**src/rtl/vga_timing_pkg.sv**
```systemverilog
// vga_timing_pkg
//   Shared 720p timing defaults, the per-axis total derivation and the
//   four-phase type used by both the horizontal and the vertical axis.
package vga_timing_pkg;

  // Width of the h/v pixel and line counters.
  localparam int unsigned CNT_W = 12;

  // Default 1280x720 @ 60 Hz timing.
  localparam int unsigned DEF_H_ACTIVE = 1280;
  localparam int unsigned DEF_H_FP     = 110;
  localparam int unsigned DEF_H_SYNC   = 40;
  localparam int unsigned DEF_H_BP     = 220;
  localparam int unsigned DEF_V_ACTIVE = 720;
  localparam int unsigned DEF_V_FP     = 5;
  localparam int unsigned DEF_V_SYNC   = 5;
  localparam int unsigned DEF_V_BP     = 20;

  // Period of one axis: active region plus both porches plus the sync pulse.
  function automatic int unsigned axis_total(input int unsigned active_len,
                                             input int unsigned fp_len,
                                             input int unsigned sync_len,
                                             input int unsigned bp_len);
    return active_len + fp_len + sync_len + bp_len;
  endfunction

  localparam int unsigned DEF_H_TOTAL =
    axis_total(DEF_H_ACTIVE, DEF_H_FP, DEF_H_SYNC, DEF_H_BP);  // 1650
  localparam int unsigned DEF_V_TOTAL =
    axis_total(DEF_V_ACTIVE, DEF_V_FP, DEF_V_SYNC, DEF_V_BP);  // 750

  // Phase of a line (H_ACT/H_FP/H_SYNC/H_BP) or of a frame (V_ACT/...).
  typedef enum logic [1:0] {
    PH_ACT  = 2'd0,
    PH_FP   = 2'd1,
    PH_SYNC = 2'd2,
    PH_BP   = 2'd3
  } phase_t;

endpackage

```
**src/rtl/vga_axis_counter.sv**
```systemverilog
// vga_axis_counter
//   One timing axis: a wrapping counter plus a four-phase state machine
//   (active, front porch, sync, back porch). Instantiated once per axis.
// Ports:
//   clk, rst  pixel clock, asynchronous active-high reset
//   en        advance the counter by one on this clock
//   count     registered position within the axis, 0..total-1
//   phase     registered phase of the current count
//   wrap      high on the clock where count goes from total-1 to 0
//   sync      registered sync pulse at SYNC_POS polarity, asserted in PH_SYNC
module vga_axis_counter
  import vga_timing_pkg::*;
#(
  parameter int unsigned ACTIVE_LEN = DEF_H_ACTIVE,
  parameter int unsigned FP_LEN     = DEF_H_FP,
  parameter int unsigned SYNC_LEN   = DEF_H_SYNC,
  parameter int unsigned BP_LEN     = DEF_H_BP,
  parameter bit          SYNC_POS   = 1'b1
) (
  input  logic             clk,
  input  logic             rst,
  input  logic             en,
  output logic [CNT_W-1:0] count,
  output phase_t           phase,
  output logic             wrap,
  output logic             sync
);

  localparam logic [CNT_W-1:0] FP_START   = CNT_W'(ACTIVE_LEN);
  localparam logic [CNT_W-1:0] SYNC_START = CNT_W'(ACTIVE_LEN + FP_LEN);
  localparam logic [CNT_W-1:0] BP_START   = CNT_W'(ACTIVE_LEN + FP_LEN + SYNC_LEN);
  localparam logic [CNT_W-1:0] LAST       =
    CNT_W'(axis_total(ACTIVE_LEN, FP_LEN, SYNC_LEN, BP_LEN) - 1);

  logic [CNT_W-1:0] count_next;
  phase_t           phase_next;

  assign wrap = en && (count == LAST);

  // NOTE: every always_comb output gets a default first, so no path leaves it unassigned and no latch is inferred.
  always_comb begin
    count_next = count;
    if (en) count_next = wrap ? '0 : count + CNT_W'(1);
  end

  // The phase register is loaded from the count it is about to hold, so
  // phase and sync are aligned with count rather than one clock behind.
  always_comb begin
    phase_next = phase;
    if (count_next == '0)              phase_next = PH_ACT;
    else if (count_next == FP_START)   phase_next = PH_FP;
    else if (count_next == SYNC_START) phase_next = PH_SYNC;
    else if (count_next == BP_START)   phase_next = PH_BP;
  end

  // NOTE: clocked state uses non-blocking assignments so every register samples pre-edge values, independent of statement order.
  always_ff @(posedge clk or posedge rst) begin
    if (rst) begin
      count <= '0;
      phase <= PH_ACT;
      sync  <= ~SYNC_POS;
    end else begin
      count <= count_next;
      phase <= phase_next;
      sync  <= (phase_next == PH_SYNC) ? SYNC_POS : ~SYNC_POS;
    end
  end

endmodule

```
**src/rtl/vga_timing_gen.sv**
```systemverilog
// vga_timing_gen
//   Video timing generator (720p defaults): pixel/line counters, sync pulses,
//   active-video flag, line/frame start strobes and a frame counter.
//   Every output comes straight from a register.
// Build option:
//   VGA_SYNC_DELAY_EN  delay hsync, vsync and active by 2 clocks relative to
//                      h_counter/v_counter, to line up with a 2-cycle
//                      synchronous pixel ROM downstream.
// Ports:
//   clk, rst     pixel clock, asynchronous active-high reset
//   h_counter    pixel index within the line
//   v_counter    line index within the frame
//   hsync/vsync  sync pulses at the polarity set by SYNC_POS
//   active       visible-region flag
//   line_start   high while h_counter == 0
//   frame_start  high while h_counter == 0 and v_counter == 0
//   frame_count  completed frames since reset, wrapping
module vga_timing_gen
  import vga_timing_pkg::*;
#(
  parameter int unsigned H_ACTIVE_PIXEL_COUNT = DEF_H_ACTIVE,
  parameter int unsigned H_FRONT_PORCH        = DEF_H_FP,
  parameter int unsigned H_SYNC_WIDTH         = DEF_H_SYNC,
  parameter int unsigned H_BACK_PORCH         = DEF_H_BP,
  parameter int unsigned V_ACTIVE_LINE_COUNT  = DEF_V_ACTIVE,
  parameter int unsigned V_FRONT_PORCH        = DEF_V_FP,
  parameter int unsigned V_SYNC_WIDTH         = DEF_V_SYNC,
  parameter int unsigned V_BACK_PORCH         = DEF_V_BP,
  parameter bit          SYNC_POS             = 1'b1
) (
  input  logic             clk,
  input  logic             rst,
  output logic [CNT_W-1:0] h_counter,
  output logic [CNT_W-1:0] v_counter,
  output logic             hsync,
  output logic             vsync,
  output logic             active,
  output logic             line_start,
  output logic             frame_start,
  output logic [15:0]      frame_count
);

  localparam logic [CNT_W-1:0] H_ACT_LAST = CNT_W'(H_ACTIVE_PIXEL_COUNT - 1);
  localparam logic [CNT_W-1:0] V_ACT_LAST = CNT_W'(V_ACTIVE_LINE_COUNT - 1);

  // Low from reset until the first clock after release: that clock presents
  // position (0,0) with its strobes, and counting starts on the next one.
  logic   run;
  logic   h_wrap, v_wrap;
  logic   h_sync_raw, v_sync_raw;
  phase_t h_phase, v_phase;
  logic   h_act_next, v_act_next;
  logic   active_raw;

  vga_axis_counter #(
    .ACTIVE_LEN (H_ACTIVE_PIXEL_COUNT),
    .FP_LEN     (H_FRONT_PORCH),
    .SYNC_LEN   (H_SYNC_WIDTH),
    .BP_LEN     (H_BACK_PORCH),
    .SYNC_POS   (SYNC_POS)
  ) u_h_axis (
    .clk   (clk),
    .rst   (rst),
    .en    (run),
    .count (h_counter),
    .phase (h_phase),
    .wrap  (h_wrap),
    .sync  (h_sync_raw)
  );

  // The vertical axis steps once per line, on the horizontal wrap.
  vga_axis_counter #(
    .ACTIVE_LEN (V_ACTIVE_LINE_COUNT),
    .FP_LEN     (V_FRONT_PORCH),
    .SYNC_LEN   (V_SYNC_WIDTH),
    .BP_LEN     (V_BACK_PORCH),
    .SYNC_POS   (SYNC_POS)
  ) u_v_axis (
    .clk   (clk),
    .rst   (rst),
    .en    (h_wrap),
    .count (v_counter),
    .phase (v_phase),
    .wrap  (v_wrap),
    .sync  (v_sync_raw)
  );

  // Whether each axis will be in its active region after this edge, derived
  // from the current phase and whether the counter is about to step out.
  always_comb begin
    h_act_next = !run || h_wrap ||
                 ((h_phase == PH_ACT) && (h_counter != H_ACT_LAST));
    v_act_next = v_wrap ||
                 ((v_phase == PH_ACT) && !(h_wrap && (v_counter == V_ACT_LAST)));
  end

  always_ff @(posedge clk or posedge rst) begin
    if (rst) begin
      run         <= 1'b0;
      active_raw  <= 1'b0;
      line_start  <= 1'b0;
      frame_start <= 1'b0;
      frame_count <= '0;
    end else begin
      run         <= 1'b1;
      active_raw  <= h_act_next && v_act_next;
      line_start  <= !run || h_wrap;
      frame_start <= !run || v_wrap;
      if (v_wrap) frame_count <= frame_count + 16'd1;
    end
  end

`ifdef VGA_SYNC_DELAY_EN
  // Two-stage delay line, bit 1 is the output end.
  logic [1:0] hsync_dly, vsync_dly, active_dly;

  always_ff @(posedge clk or posedge rst) begin
    if (rst) begin
      hsync_dly  <= {2{~SYNC_POS}};
      vsync_dly  <= {2{~SYNC_POS}};
      active_dly <= 2'b00;
    end else begin
      hsync_dly  <= {hsync_dly[0], h_sync_raw};
      vsync_dly  <= {vsync_dly[0], v_sync_raw};
      active_dly <= {active_dly[0], active_raw};
    end
  end

  assign hsync  = hsync_dly[1];
  assign vsync  = vsync_dly[1];
  assign active = active_dly[1];
`else
  assign hsync  = h_sync_raw;
  assign vsync  = v_sync_raw;
  assign active = active_raw;
`endif

endmodule

```
**config.mk**
```make
export PLATFORM = asap7
export DESIGN_NAME = vga_timing_gen
export DESIGN_NICKNAME = d
export VERILOG_FILES = /design/src/rtl/vga_timing_pkg.sv /design/src/rtl/vga_axis_counter.sv /design/src/rtl/vga_timing_gen.sv
export SDC_FILE = /design/constraint.sdc
export NUM_CORES = 1
export LEC_CHECK = 0
export BUFFER_PORTS_ARGS = -buffer_cell BUFx4_ASAP7_75t_R
export CORE_MARGIN = 0.75
export CORE_UTILIZATION = 25
export CORNER = BC
export DETAILED_ROUTE_END_ITERATION = 8
export PLACE_DENSITY = 0.48
export SLEW_MARGIN = 20
export SYNTH_ARGS = -nofsm -noshare
export SYNTH_HDL_FRONTEND = slang
export SYNTH_SLANG_ARGS = --single-unit
export TNS_END_PERCENT = 1
```
**constraint.sdc**
```tcl
# times in ps, capacitances in fF
create_clock -name clk -period 820 [get_ports clk]
set_clock_uncertainty 20 [all_clocks]
set_input_delay 41 -clock clk [delete_from_list [all_inputs] [get_ports clk]]
set_output_delay 41 -clock clk [all_outputs]
set_load 3 [all_outputs]
```
# [Yosys cells after proc, flatten, opt, wreduce, memory -nomap -nowiden]
# Cells that the tools add are included.
[op_classes] n_reduce_logical=16 bitwise=0 addsub=3 n_mul=0 shift=0 div_mod_pow=0 n_eq_ne=12 mux=14 magnitude_cmp=0
[ops] cell="$eq A12 B10 Y1 const B" n=5
[ops] cell="$eq A12 B11 Y1 const B" n=4
[ops] cell="$mux W12" n=4
[ops] cell="$add A12 B1 Y12 const B" n=2
[ops] cell="$logic_not A12 Y1" n=2
[ops] cell="$add A16 B1 Y16 const B" n=1
[ops] cell="$mux W2" n=8
[ops] cell="$ne A12 B11 Y1 const B" n=1
[ops] cell="$logic_and A1 B1 Y1" n=6
[ops] cell="$eq A2 B2 Y1 const B" n=2
[ops] cell="$logic_not A2 Y1" n=2
[ops] cell="$logic_or A1 B1 Y1" n=4
[ops] cell="$logic_not A1 Y1" n=2
[ops] cell="$mux W1" n=2
[totals] output_inout_bits=45 rom_bits=0 ram_bits=0 memories=0 ff_bits=50 latch_bits=0

# [Logic depth before layout (Yosys ltp)]
# Gate-level depths: netlist (run 1).
[depth] word_depth=12 mapped_depth=11

# [Modules after synthesis]
# Synthesis (run 1) repeated with hierarchy kept, for this count alone.
[unflattened] hier_cells=307 hier_area_um2=42.880
[by_module_without_submodules] module="vga_timing_gen" area_each_um2=14.726 n_inst=1 seq_area_each_um2=7.582 cells_each=99
[by_module_without_submodules] module="vga_axis_counter at u_h_axis" area_each_um2=14.420 n_inst=1 seq_area_each_um2=5.686 cells_each=107
[by_module_without_submodules] module="vga_axis_counter at u_v_axis" area_each_um2=13.734 n_inst=1 seq_area_each_um2=5.686 cells_each=101

# [Worst setup path before layout (run 1)]
# No wires, ideal clock.
[synth_path] path_kind="flip-flop to flip-flop" startpoint="register u_h_axis.count[4]" endpoint="register frame_count[15]" arrival_ps=299.5 path_slack_ps=485.1 period_less_slack_ps=334.9 n_path_buf=0 stages_incl_launch_ff=9 setup_ps=15.4 required_time_ps=784.6 cell_sequence="DFFASRHQNx1 -> OR4x1 -> OR5x1 -> OR3x1 -> OR5x1 -> OR5x1 -> OR3x1 -> OR4x1 -> XNOR2x1"
[synth_via] elab_chain_len=3
[synth_rtl] item="start: declaration" line="vga_axis_counter.sv:23" source="output logic [CNT_W-1:0] count,"
[synth_rtl] item="start signal: assignment" line="vga_axis_counter.sv:63" source="count <= count_next;"
[synth_rtl] item="$eq A12 B11 Y1" line="vga_axis_counter.sv:38" source="assign wrap = en && (count == LAST);"
[synth_rtl] item="$logic_and A1 B1 Y1 (2 in series)" line="vga_axis_counter.sv:38"
[synth_rtl] item="end signal: assignment" line="vga_timing_gen.sv:109" source="if (v_wrap) frame_count <= frame_count + 16'd1;"
[synth_rtl] item="end: declaration" line="vga_timing_gen.sv:40" source="output logic [15:0] frame_count"
# No other way between the ends.
# A chain may end at the register's enable or synchronous reset.

# [Final worst setup path (run 1)]
[layout_path] startpoint="register u_h_axis.count[0]" endpoint="register frame_count[15]"
# Same word-level chain as after synthesis.

==> results of run 1 <==
==> state kept, by name, indices dropped and copies added, names as in the netlist <==
| signal | cells |
|---|---|
| active | 1 |
| frame_count | 16 |
| u_v_axis.phase | 2 |
| u_v_axis.sync | 1 |
| u_v_axis.count | 12 |
| u_h_axis.phase | 2 |
| u_h_axis.sync | 1 |
| run | 1 |
| frame_start | 1 |
| u_h_axis.count | 12 |
| line_start | 1 |
==> metrics by stage <==
step,instance area [um^2],std cells
5_1_grt,53.5,505
6_report,53.5,505
3_5_place_dp,52.5,497
2_1_floorplan,45.5,361
3_3_place_gp,52.5,497
4_1_cts,53.5,505
==> Yosys cell counts (7+ instances only) <==
master       count  area share (%)
NOR2x1          12             2.4
NAND2x1         13             2.6
OA21x2           7             1.6
INVx1           62             6.3
DFFASRHQNx1     50              44
XNOR2x2         22             8.1
OR2x2            9             1.8
AND3x1          16             3.2
AND4x1           7             1.6
AND5x1           8             2.2
OR5x1           10             2.7
OR3x1           15             3.0
AO21x1          12             2.4
OR4x1            7             1.6
AND2x2          18             3.6
OAI21x1         10             2.7
==> worst reg2reg max path, stage by stage (launching register included) <==
cell and delay, ps:
DFFASRHQNx1 62, OR4x1 35, OR5x1 37, OR3x1 31, OR5x1 44, OR5x1 43, OR3x1 32, OR4x1 33
XNOR2x1 10
==> power by group through the flow <==
stage,Clock [mW],Sequential [mW],Combinational (mW)
global route,0.0570,0.0818,0.0625
finish,0.0520,0.0810,0.0592
CTS,0.0545,0.0808,0.0596
global placement,0,0.0825,0.0599
detailed placement,0,0.0825,0.0597
floorplan,0,0.0794,0.0474
==> layer usage <==
layer  global-route usage (%)  wire length (um)  vias up
M1                          -                 -     1184
M2                       13.4               419     1736
M3                       10.6               437      136
M4                       1.51                60       25
M5                       2.01                26        0
M6                          0                 0        0
M7                          0                 0        -
==> final cells by class <==
cell class                 instances  area, um^2
timing repair buffer              47        4.78
clock inverter                     3       0.496
inverter                          62        2.71
clock buffer                       5       0.510
tap                               96        2.80
multi-input combinational        191        21.0
sequential                        50        19.0
fill                             846         117
tie                               51        2.23
==> cells by family after synthesis <==
| kind of cell | after synthesis | share of synthesized area, % |
|---|---|---|
| flip-flops | 50 | 43.8 |
| AO/OA/AOI/OAI | 46 | 12.4 |
| buffers and inverters | 69 | 7.61 |
| AND/OR/NAND/NOR | 120 | 26.8 |
| other | 1 | 0.101 |
| XOR/XNOR | 25 | 9.33 |
==> how the worst max path moves through the flow <==
stage / endpoint / slack, ps / depth (start not counted)
2_1_floorplan: frame_count[15] / 485 / 8
3_3_place_gp: frame_count[15] / 470 / 8
3_5_place_dp: frame_count[15] / 467 / 8
4_1_cts: frame_count[15] / 463 / 8
5_1_grt: frame_count[15] / 456 / 8
6_report: frame_count[15] / 460 / 8
==> cells in the final DEF, fill, tap and decap left out, drive strengths merged <==
cell	n
NOR2	12
DFFASRHQN	50
OA22	1
BUF	52
XNOR2	24
AO211	1
AND3	16
AND5	8
OR5	10
NAND2	13
AOI211	1
AOI221	1
AO31	1
OA21	7
TIEHI	51
OR3	15
CKINVDC	1
OR4	7
OR2	9
AOI21	3
XOR2	1
AND2	18
AO32	2
AOI22	1
NOR3	2
AND4	7
NAND3	3
INV	64
AO22	2
OAI21	10
OA211	4
AO21	12
==> results.md, run 1 <==
- Crit path required time: 833 ps
- Die Y: 14.7 um
- Clock sinks: 50
- Final setup margin: 460 ps
- Synthesized cell area: 43.3 um^2
- Clock buffer depth: 2
- Max-slew headroom: 61.2%
- Crit path max fanout: 8
- Outcome: finished, final reports clean
- Worst reg2reg path depth: 8
- RSZ-0062 raised after global routing: false
- End of the worst register-to-register path: frame_count[15]
- Worst setup EP type: register
- HP Class: primary input to asynchronous set/reset pin
- Cell count after synthesis: 311
- Inserted Clock Buffers: 5
- Seq/Total Area, Yosys: 43.8%
- Hold_buf cts: 0
- I/O pin count: 47
- Cell Chain, Critical Path: OR4x1 -> OR5x1 -> OR3x1 -> OR5x1 -> OR5x1 -> OR3x1 -> OR4x1 -> XNOR2x1
- Die Wd: 14.7 um
- ANT nets after route: 0
- Root Buffer: BUFx4
- Async S/R FF share, synth: 100%
- Most frequent CP cell: OR5x1
- Via count: 3081
- Reg power frac: 42.2%
- Syn Area/Cell: 0.139 um^2
- Vias per cell: 6.10
- Startpoint Class: register
- Vias in the first global route: 2869
- Postcts setup bufs: 0
- Post-DP HPWL: 728 um
- Reg2Reg Setup Slack: 460 ps
- Period utilization: 43.9%
- Setup Crit Path Kind: register to register
- Final hold vios: 0
- Initial Util: 25.5%
- DRC Markers: 0
- Worst path max stage delay: 62 ps
- Worst-path clk slew: 23 ps
- CP top delay family: simple AND/OR/NAND/NOR gates
- Final setup vio count: 0
- CTS tree: built
- Power Internal: 0.114 mW
- Reg-to-Reg Start: u_h_axis.count[0]
- Fin. max-slew vios: 0
- Worst-Skew Late Latency: 46 ps
- Final min period: 360 ps
- I/O Buffers: 46
- First-pass GRT wire length: 1.49 mm
- Switching pwr: 0.0781 mW
- WL/cell: 1.87 um
- IR drop worst, VDD: 0.00101 V
- Register bit total from synthesis: 50
- WP buf/inv: 0
- Slew @ Worst Pin: 124 ps
- Distinct cells, synth: 33
- Post-layout util: 31.5%
- Global-route usage over all layers: 5.62%
- Floorplan row count: 48
- Power per cell area: 3590 mW/mm^2
- Share of layout cells above drive strength 1: 29.1%
- Post-CTS sizing: 0
- Clock group share of total power: 27.0%
- Ys flop type: DFFASRHQNx1
- Core area: 170 um^2
- H-tree Lvls: 2
- Pleak: 27.9 nW
- Combinational share of power: 30.8%
- CP Launch Point: u_h_axis.count[0]
- Slowest CP cell: DFFASRHQNx1
- CP arrival: 373 ps
- Initial DRC Count: 79
- Dpl ws: 467 ps
- P&R area growth vs syn: 23.5%
- Total power: 0.192 mW
- Maximum clock rate: 2780 MHz
- Final RePlAce weighted congestion: 0.549
- Fin nets: 410
- Total grt overflow: 0
- Sw Share: 40.7%
- Total iterations of the first detailed-routing run: 2
- Synth Warn #: 1
- Final WL: 943 um
- Ant diodes: 0
- # Max-Cap Violations: 0
- Die area: 215 um^2
- Total Neg Setup Slack: 0 ps
- Largest net degree at the start of global routing: 51
- WHS: 12.0 ps
Power figures use the tool's default switching activity.
==> run 2, diff against run 1 <==
- PLACE_DENSITY: 0.48 -> 0.5
- clock period: 820 -> 290 ps (I/O delays scaled with it)
==> results.md, run 2 (synthesized netlist as in run 1, its figures left out) <==
- Outcome: finished with violations (was finished, final reports clean)
- Failing checks: negative setup slack
- Sw Share: 38.8% (was 40.7%)
- Initial DRC Count: 66 (was 79)
- Slew @ Worst Pin: 139 ps (was 124 ps)
- Top flop regs: frame_count (16), u_h_axis.count (12), u_v_axis.count (12) (unchanged)
- Slowest CP cell: DFFASRHQNx1 (unchanged)
- Period utilization: 103% (was 43.9%)
- Worst-path clk slew: 21 ps (was 23 ps)
- First-pass GRT wire length: 1.62 mm (was 1.49 mm)
- Inserted Clock Buffers: 5 (unchanged)
- Share of layout cells above drive strength 1: 38.9% (was 29.1%)
- CP arrival: 311 ps (was 373 ps)
- Dpl cell area: 57.7 um^2 (was 52.5 um^2)
- H-tree Lvls: 2 (unchanged)
- Combinational share of power: 40.3% (was 30.8%)
- WL/cell: 1.75 um (was 1.87 um)
- Clock buffer depth: 2 (unchanged)
- Most frequent CP cell: OR5x1 (unchanged)
- Final Instance Area: 58.9 um^2 (was 53.5 um^2)
- IR drop worst, VDD: 0.00401 V (was 0.00101 V)
- Root Buffer: BUFx4 (unchanged)
- Vias per cell: 5.92 (was 6.10)
- Pleak: 35.9 nW (was 27.9 nW)
- Worst-Skew Late Latency: 46 ps (about the same)
- Total iterations of the first detailed-routing run: 4 (was 2)
- Worst path max stage delay: 45 ps (was 62 ps)
- Global-route usage over all layers: 6.01% (was 5.62%)
- Final setup vio count: 7 (was 0)
- WHS: 6.27 ps (was 12.0 ps)
- I/O pin count: 47 (unchanged)
- Initial Util: 25.5% (unchanged)
- Die Wd: 14.7 um (unchanged)
- Ant diodes: 0 (unchanged)
- Clock group share of total power: 24.0% (was 27.0%)
- I/O Buffers: 46 (unchanged)
- Maximum clock rate: 3360 MHz (was 2780 MHz)
- Final WL: 990 um (was 943 um)
- Most frequent cells in the layout: 62 x INVx1, 56 x BUFx3, 51 x TIEHIx1, 51 x BUFx4, 50 x DFFASRHQNx1 (was 62 x INVx1, 51 x TIEHIx1, 51 x BUFx4)
- Die Y: 14.7 um (unchanged)
- Core area: 170 um^2 (unchanged)
- Fin. max-slew vios: 0 (unchanged)
- Final hold vios: 0 (unchanged)
- Floorplan row count: 48 (unchanged)
- Crit path required time: 303 ps (was 833 ps)
- HP Class: primary input to asynchronous set/reset pin (unchanged)
- Reg power frac: 35.7% (was 42.2%)
- Post-DP HPWL: 831 um (was 728 um)
- Total grt overflow: 0 (unchanged)
- Final RePlAce weighted congestion: 0.575 (was 0.549)
- Biggest register: frame_count (unchanged)
- RSZ-0062 raised after global routing: true (was false)
- Startpoint Class: register (unchanged)
- Cell Chain, Critical Path: OR4x1 -> OR5x1 -> OR3x2 -> OR5x1 -> OR5x1 -> OR3x1 -> BUFx3 -> OAI21x1 -> AND2x2 (was OR4x1 -> OR5x1 -> OR3x1 -> OR5x1 -> OR5x1 -> OR3x1 -> OR4x1 -> XNOR2x1)
- Largest net degree at the start of global routing: 31 (was 51)
- # Max-Cap Violations: 0 (unchanged)
- Final setup margin: -7.94 ps (was 460 ps)
- Via count: 3350 (was 3081)
- P&R area growth vs syn: 36.1% (was 23.5%)
- WP buf/inv: 1 (was 0)
- Vias in the first global route: 3185 (was 2869)
- Final min period: 298 ps (was 360 ps)
- ANT nets after route: 0 (unchanged)
- Multi-input gate area: 21.2 um^2 (was 21.0 um^2)
- Worst setup EP type: register (unchanged)
- Power per cell area: 9820 mW/mm^2 (was 3590 mW/mm^2)
- CP top delay family: simple AND/OR/NAND/NOR gates (unchanged)
- DRC Markers: 0 (unchanged)
- Fin nets: 471 (was 410)
- Die area: 215 um^2 (unchanged)
- Max reg flops: 16 (unchanged)
- Seq. cell area: 19.0 um^2 (unchanged)
- Power Internal: 0.354 mW (was 0.114 mW)
- Switching pwr: 0.225 mW (was 0.0781 mW)
- Max-slew headroom: 56.5% (was 61.2%)
- Clock sinks: 50 (unchanged)
- Fillers: 847 (was 846)
- Total power: 0.579 mW (was 0.192 mW)
- Setup Crit Path Kind: register to register (unchanged)
- Crit path max fanout: 4 (was 8)
- CTS tree: built (unchanged)
- Most common cell after layout, fill and taps aside: INVx1 (unchanged)
[run 2: cell types whose count changed in the layout (fill, tap and decap cells not counted), sizes merged]
cell	before	now
BUF	52	113
CKINVDC	1	0
INV	64	65
[run 2: path summary, 6_finish.rpt]
| kind | startpoint | endpoint | slack [ps] | cells after the start |
|---|---|---|---|---|
| max | u_h_axis.count[6] | frame_count[13] | -8 | 9 |
| min | rst | u_h_axis.sync | 6 | 4 |
| max reg2reg | u_h_axis.count[6] | frame_count[13] | -8 | 9 |
| min reg2reg | frame_count[15] | frame_count[15] | 22 | 2 |
| max in group asynchronous | rst | u_v_axis.count[10] | 173 | 5 |
| min in group clk | frame_count[15] | frame_count[15] | 22 | 2 |
[run 2: metal layers]
metal  global-route usage, %  vias to the layer above  routed length [um]
M7                         0                        -                   0
M4                      2.04                       35                  68
M3                      11.8                      159                 479
M2                      13.9                     1851                 414
M5                      1.62                        0                  26
M6                         0                        0                   0
M1                         -                     1305                   -
[run 2: power by group through the flow]
stage / combinational (mW) / clock (mW) / sequential, mW
after floorplan: 0.134 / 0 / 0.225
after global placement: 0.233 / 0 / 0.211
after detailed placement: 0.233 / 0 / 0.212
after CTS: 0.234 / 0.143 / 0.207
after global routing: 0.245 / 0.151 / 0.209
final: 0.234 / 0.139 / 0.207
[run 2: layout make-up]
cell class              count  share of cell area [%]
clock inverters             3                   0.420
repair buffers            108                    17.5
flip-flops and latches     50                    32.2
clock buffers               5                   0.866
well taps                  96                    4.75
tie cells                  51                    3.78
inverters                  62                    4.60
multi-input cells         191                    35.9
[run 2: worst min-delay path: cells and delay by family]
kind     cells  cell delay, ps
buf+inv      4              87
[run 2: what timing repair did]
| item | in CTS | in global routing |
|---|---|---|
| setup buffers | 1 | 0 |
| gates resized for setup | 1 | 4 |
| endpoints found under the hold margin | 20 | 0 |
| pin swaps | 2 | 3 |
| setup endpoints to repair | 7 | 12 |
| hold buffers | 2 | 0 |
[run 2: through the flow]
stage | TNS (ps) | setup slack, ps | utilization (%) | std cells
after floorplan | -124 | -30.2 | - | 361
after global placement | -57.6 | -14.4 | 34.0 | 555
after detailed placement | -70.5 | -16.4 | 34.0 | 555
after CTS | -50.6 | -9.84 | 34.5 | 566
after global routing | -88.6 | -15.8 | 34.7 | 566
final | -37.4 | -7.94 | 34.7 | 566
==> run 3, diff against run 2 <==
- ABC_AREA: unset -> 1
- PLACE_DENSITY: 0.5 -> 0.49
==> results.md, run 3 <==
- Outcome: finished, final reports clean (was finished with violations)
- CP Launch Point: u_h_axis.count[10] (was u_h_axis.count[6])
- Vias per cell: 5.42 (was 5.92)
- Via count: 3433 (was 3350)
- Pleak: 37.4 nW (was 35.9 nW)
- Inserted Clock Buffers: 5 (unchanged)
- Total iterations of the first detailed-routing run: 3 (was 4)
- Die Y: 15.7 um (was 14.7 um)
- Initial Util: 25.4% (was 25.5%)
- Top flop regs: frame_count (16), u_h_axis.count (12), u_v_axis.count (12) (unchanged)
- Vias in the first global route: 3255 (was 3185)
- Dpl cells: 606 (was 555)
- H-tree Lvls: 2 (unchanged)
- IR drop worst, VDD: 0.00305 V (was 0.00401 V)
- Distinct cells, synth: 28 (was 33)
- CP arrival: 298 ps (was 311 ps)
- I/O Buffers: 46 (unchanged)
- Cell Chain, Critical Path: INVx2 -> BUFx3 -> NAND3x1 -> NOR2x1 -> NAND2x2 -> XOR2x2 -> INVx1 -> OAI21x1 -> NOR2x1 -> NAND2x1 -> OAI21x1 -> NAND2x1 -> INVx2 -> NOR2x2 (was OR4x1 -> OR5x1 -> OR3x2 -> OR5x1 -> OR5x1 -> OR3x1 -> BUFx3 -> OAI21x1 -> AND2x2)
- Root Buffer: BUFx4 (unchanged)
- Initial DRC Count: 46 (was 66)
- ANT nets after route: 0 (unchanged)
- Floorplan row count: 52 (was 48)
- Die Wd: 15.7 um (was 14.7 um)
- RSZ-0062 raised after global routing: true (unchanged)
- # Max-Cap Violations: 0 (unchanged)
- Total grt overflow: 0 (unchanged)
- First-pass GRT wire length: 1.65 mm (was 1.62 mm)
- Clock buffer depth: 2 (unchanged)
- Final setup vio count: 0 (was 7)
- Slowest CP cell: DFFASRHQNx1 (unchanged)
- Core area: 199 um^2 (was 170 um^2)
- Global-route usage over all layers: 5.31% (was 6.01%)
- Post-layout util: 33.0% (was 34.7%)
- Crit path max fanout: 5 (was 4)
- Ys flop type: DFFASRHQNx1 (unchanged)
- Top cells by count, synth: 66 x INVx1, 53 x NOR2x1, 51 x NAND2x1, 50 x DFFASRHQNx1, 23 x XOR2x2 (was 62 x INVx1, 50 x DFFASRHQNx1, 22 x XNOR2x2, 18 x AND2x2, 16 x AND3x1)
- Fin. max-slew vios: 0 (unchanged)
- Fin cells: 633 (was 566)
- Synth Warn #: 1 (unchanged)
- Share of layout cells above drive strength 1: 35.9% (was 38.9%)
- Synthesized cell area: 50.4 um^2 (was 43.3 um^2)
- Most common cell after layout, fill and taps aside: INVx1 (unchanged)
- Slew @ Worst Pin: 124 ps (was 139 ps)
- Crit path required time: 302 ps (was 303 ps)
- Clock sinks: 50 (unchanged)
- Switching pwr: 0.306 mW (was 0.225 mW)
- Register bit total from synthesis: 50 (unchanged)
- P&R area growth vs syn: 30.0% (was 36.1%)
- Sw Share: 44.5% (was 38.8%)
- Final RePlAce weighted congestion: 0.535 (was 0.575)
- Reg power frac: 30.6% (was 35.7%)
- Reg-to-Reg Start: u_h_axis.count[10] (was u_h_axis.count[6])
- Max reg flops: 16 (unchanged)
- Synth top area cells: DFFASRHQNx1 38%, NOR2x1 9.2%, NAND2x1 8.9% (was DFFASRHQNx1 44%, XNOR2x2 8.1%, INVx1 6.3%)
- Largest net degree at the start of global routing: 33 (was 31)
- Final min period: 286 ps (was 298 ps)
- Final WL: 1.02 mm (was 990 um)
- Power per cell area: 10500 mW/mm^2 (was 9820 mW/mm^2)
- Worst-path clk slew: 24 ps (was 21 ps)
- Period utilization: 98.7% (was 103%)
- Yosys top cell by area: DFFASRHQNx1 (unchanged)
- WL/cell: 1.61 um (was 1.75 um)
- Combinational share of power: 47.9% (was 40.3%)
- Multi-input gate area: 27.3 um^2 (was 21.2 um^2)
- CTS tree: built (unchanged)
- Setup Crit Path Kind: register to register (unchanged)
- Biggest register: frame_count (unchanged)
- WHS: 4.45 ps (was 6.27 ps)
- Worst-Skew Late Latency: 46 ps (about the same)
- Post-DP HPWL: 839 um (was 831 um)
- Async S/R FF share, synth: 100% (unchanged)
- Clock group share of total power: 21.5% (was 24.0%)
- Most frequent cells in the layout: 66 x INVx1, 51 x NOR2x1, 51 x TIEHIx1, 51 x BUFx4, 50 x DFFASRHQNx1 (was 62 x INVx1, 56 x BUFx3, 51 x TIEHIx1, 51 x BUFx4, 50 x DFFASRHQNx1)
- Ant diodes: 0 (unchanged)
- Worst setup EP type: register (unchanged)
- Max-slew headroom: 61.3% (was 56.5%)
- Die area: 246 um^2 (was 215 um^2)
- Top cell type's share of synthesized area: 37.6% (was 43.8%)
- Fillers: 981 (was 847)
- Maximum clock rate: 3490 MHz (was 3360 MHz)
- DRC Markers: 0 (unchanged)
- Worst path max stage delay: 57 ps (was 45 ps)
- Seq. cell area: 19.0 um^2 (unchanged)
- Cell count after synthesis: 381 (was 311)
- Count leader, synth: INVx1 (unchanged)
- HP Class: primary input to asynchronous set/reset pin (unchanged)
- Startpoint Class: register (unchanged)
- Final hold vios: 0 (unchanged)
- Seq/Total Area, Yosys: 37.6% (was 43.8%)
- Syn Area/Cell: 0.132 um^2 (was 0.139 um^2)
- I/O pin count: 47 (unchanged)
- Fin nets: 530 (was 471)
- Power Internal: 0.382 mW (was 0.354 mW)
-- run 3: cell types whose count changed after synthesis, moves of 11 or more --
cell / before / now
NAND2x1: 13 / 51
NAND3x1: 3 / 14
NOR2x1: 12 / 53
OAI21x1: 10 / 21
OR3x1: 15 / 0
XNOR2x2: 22 / 0
XOR2x2: 1 / 23
-- run 3: cell families (layout without fill, tap and decap cells) --
logic type | after synthesis | in the layout | synth area share (%)
XOR/XNOR | 23 | 23 | 7.32
buffers and inverters | 85 | 183 | 8.77
flip-flops | 50 | 50 | 37.6
AO/OA/AOI/OAI | 35 | 35 | 7.99
AND/OR/NAND/NOR | 187 | 187 | 38.2
other | 1 | 51 | 0.0868
-- run 3: repair_timing --
action	CTS	global route
pin swaps	0	21
gates resized for setup	0	7
setup endpoints to repair	1	4
setup buffers	2	15
endpoints found under the hold margin	18	0
hold buffers	2	0
-- run 3: cell type report --
class / count / area share [%]
Timing Repair Buffer: 94 / 13.9
Clock buffer: 5 / 0.780
Tie cell: 51 / 3.41
Multi-Input combinational cell: 245 / 41.6
Sequential cell: 50 / 29.0
Tap cell: 104 / 4.63
Inverter: 81 / 5.95
Clock inverter: 3 / 0.780
-- run 3: per-layer routing --
metal	up-vias	part of all wire, %	track usage [%]	wire (um)
M1	1389	-	-	-
M6	0	0	0	0
M3	97	48	10.2	490
M2	1922	44	12.8	452
M7	-	0	0	0
M5	0	1.8	1.07	18
M4	25	5.8	1.79	59
-- run 3: final timing paths --
kind	cells past startpoint	slack, ps	end
hold / removal	4	4	u_v_axis.count[3]
max in group asynchronous	5	177	u_h_axis.count[10]
setup reg to reg	14	4	u_v_axis.sync
hold reg to reg	1	24	frame_count[15]
min in group clk	1	24	frame_count[15]
setup / recovery	14	4	u_v_axis.sync
-- run 3: critical path: cells and delay by family, from the launching register on --
| family | cells | cell delay [ps] |
|---|---|---|
| and+or+nand+nor | 7 | 96 |
| AOI/OAI and AO/OA | 2 | 17 |
| buffers and inverters | 4 | 48 |
| xor gates and xnor gates | 1 | 31 |
| DFF | 1 | 57 |
-- run 3: power groups by stage --
stage	clock network [mW]	registers, mW	logic [mW]
floorplan	0	0.220	0.219
global placement	0	0.225	0.295
detailed placement	0	0.224	0.294
CTS	0.155	0.219	0.296
global route	0.162	0.212	0.346
finish	0.148	0.211	0.330
-- run 3: through the flow --
step	setup slack [ps]	TNS [ps]	instance area, um^2	power, mW
floorplan	7.03	0	52.6	0.439
global placement	3.27	0	62.4	0.519
global route	-6.54	-10.7	65.5	0.720
finish	3.86	0	65.5	0.688
detailed placement	0.984	0	62.4	0.519
CTS	0.238	0	63.8	0.670
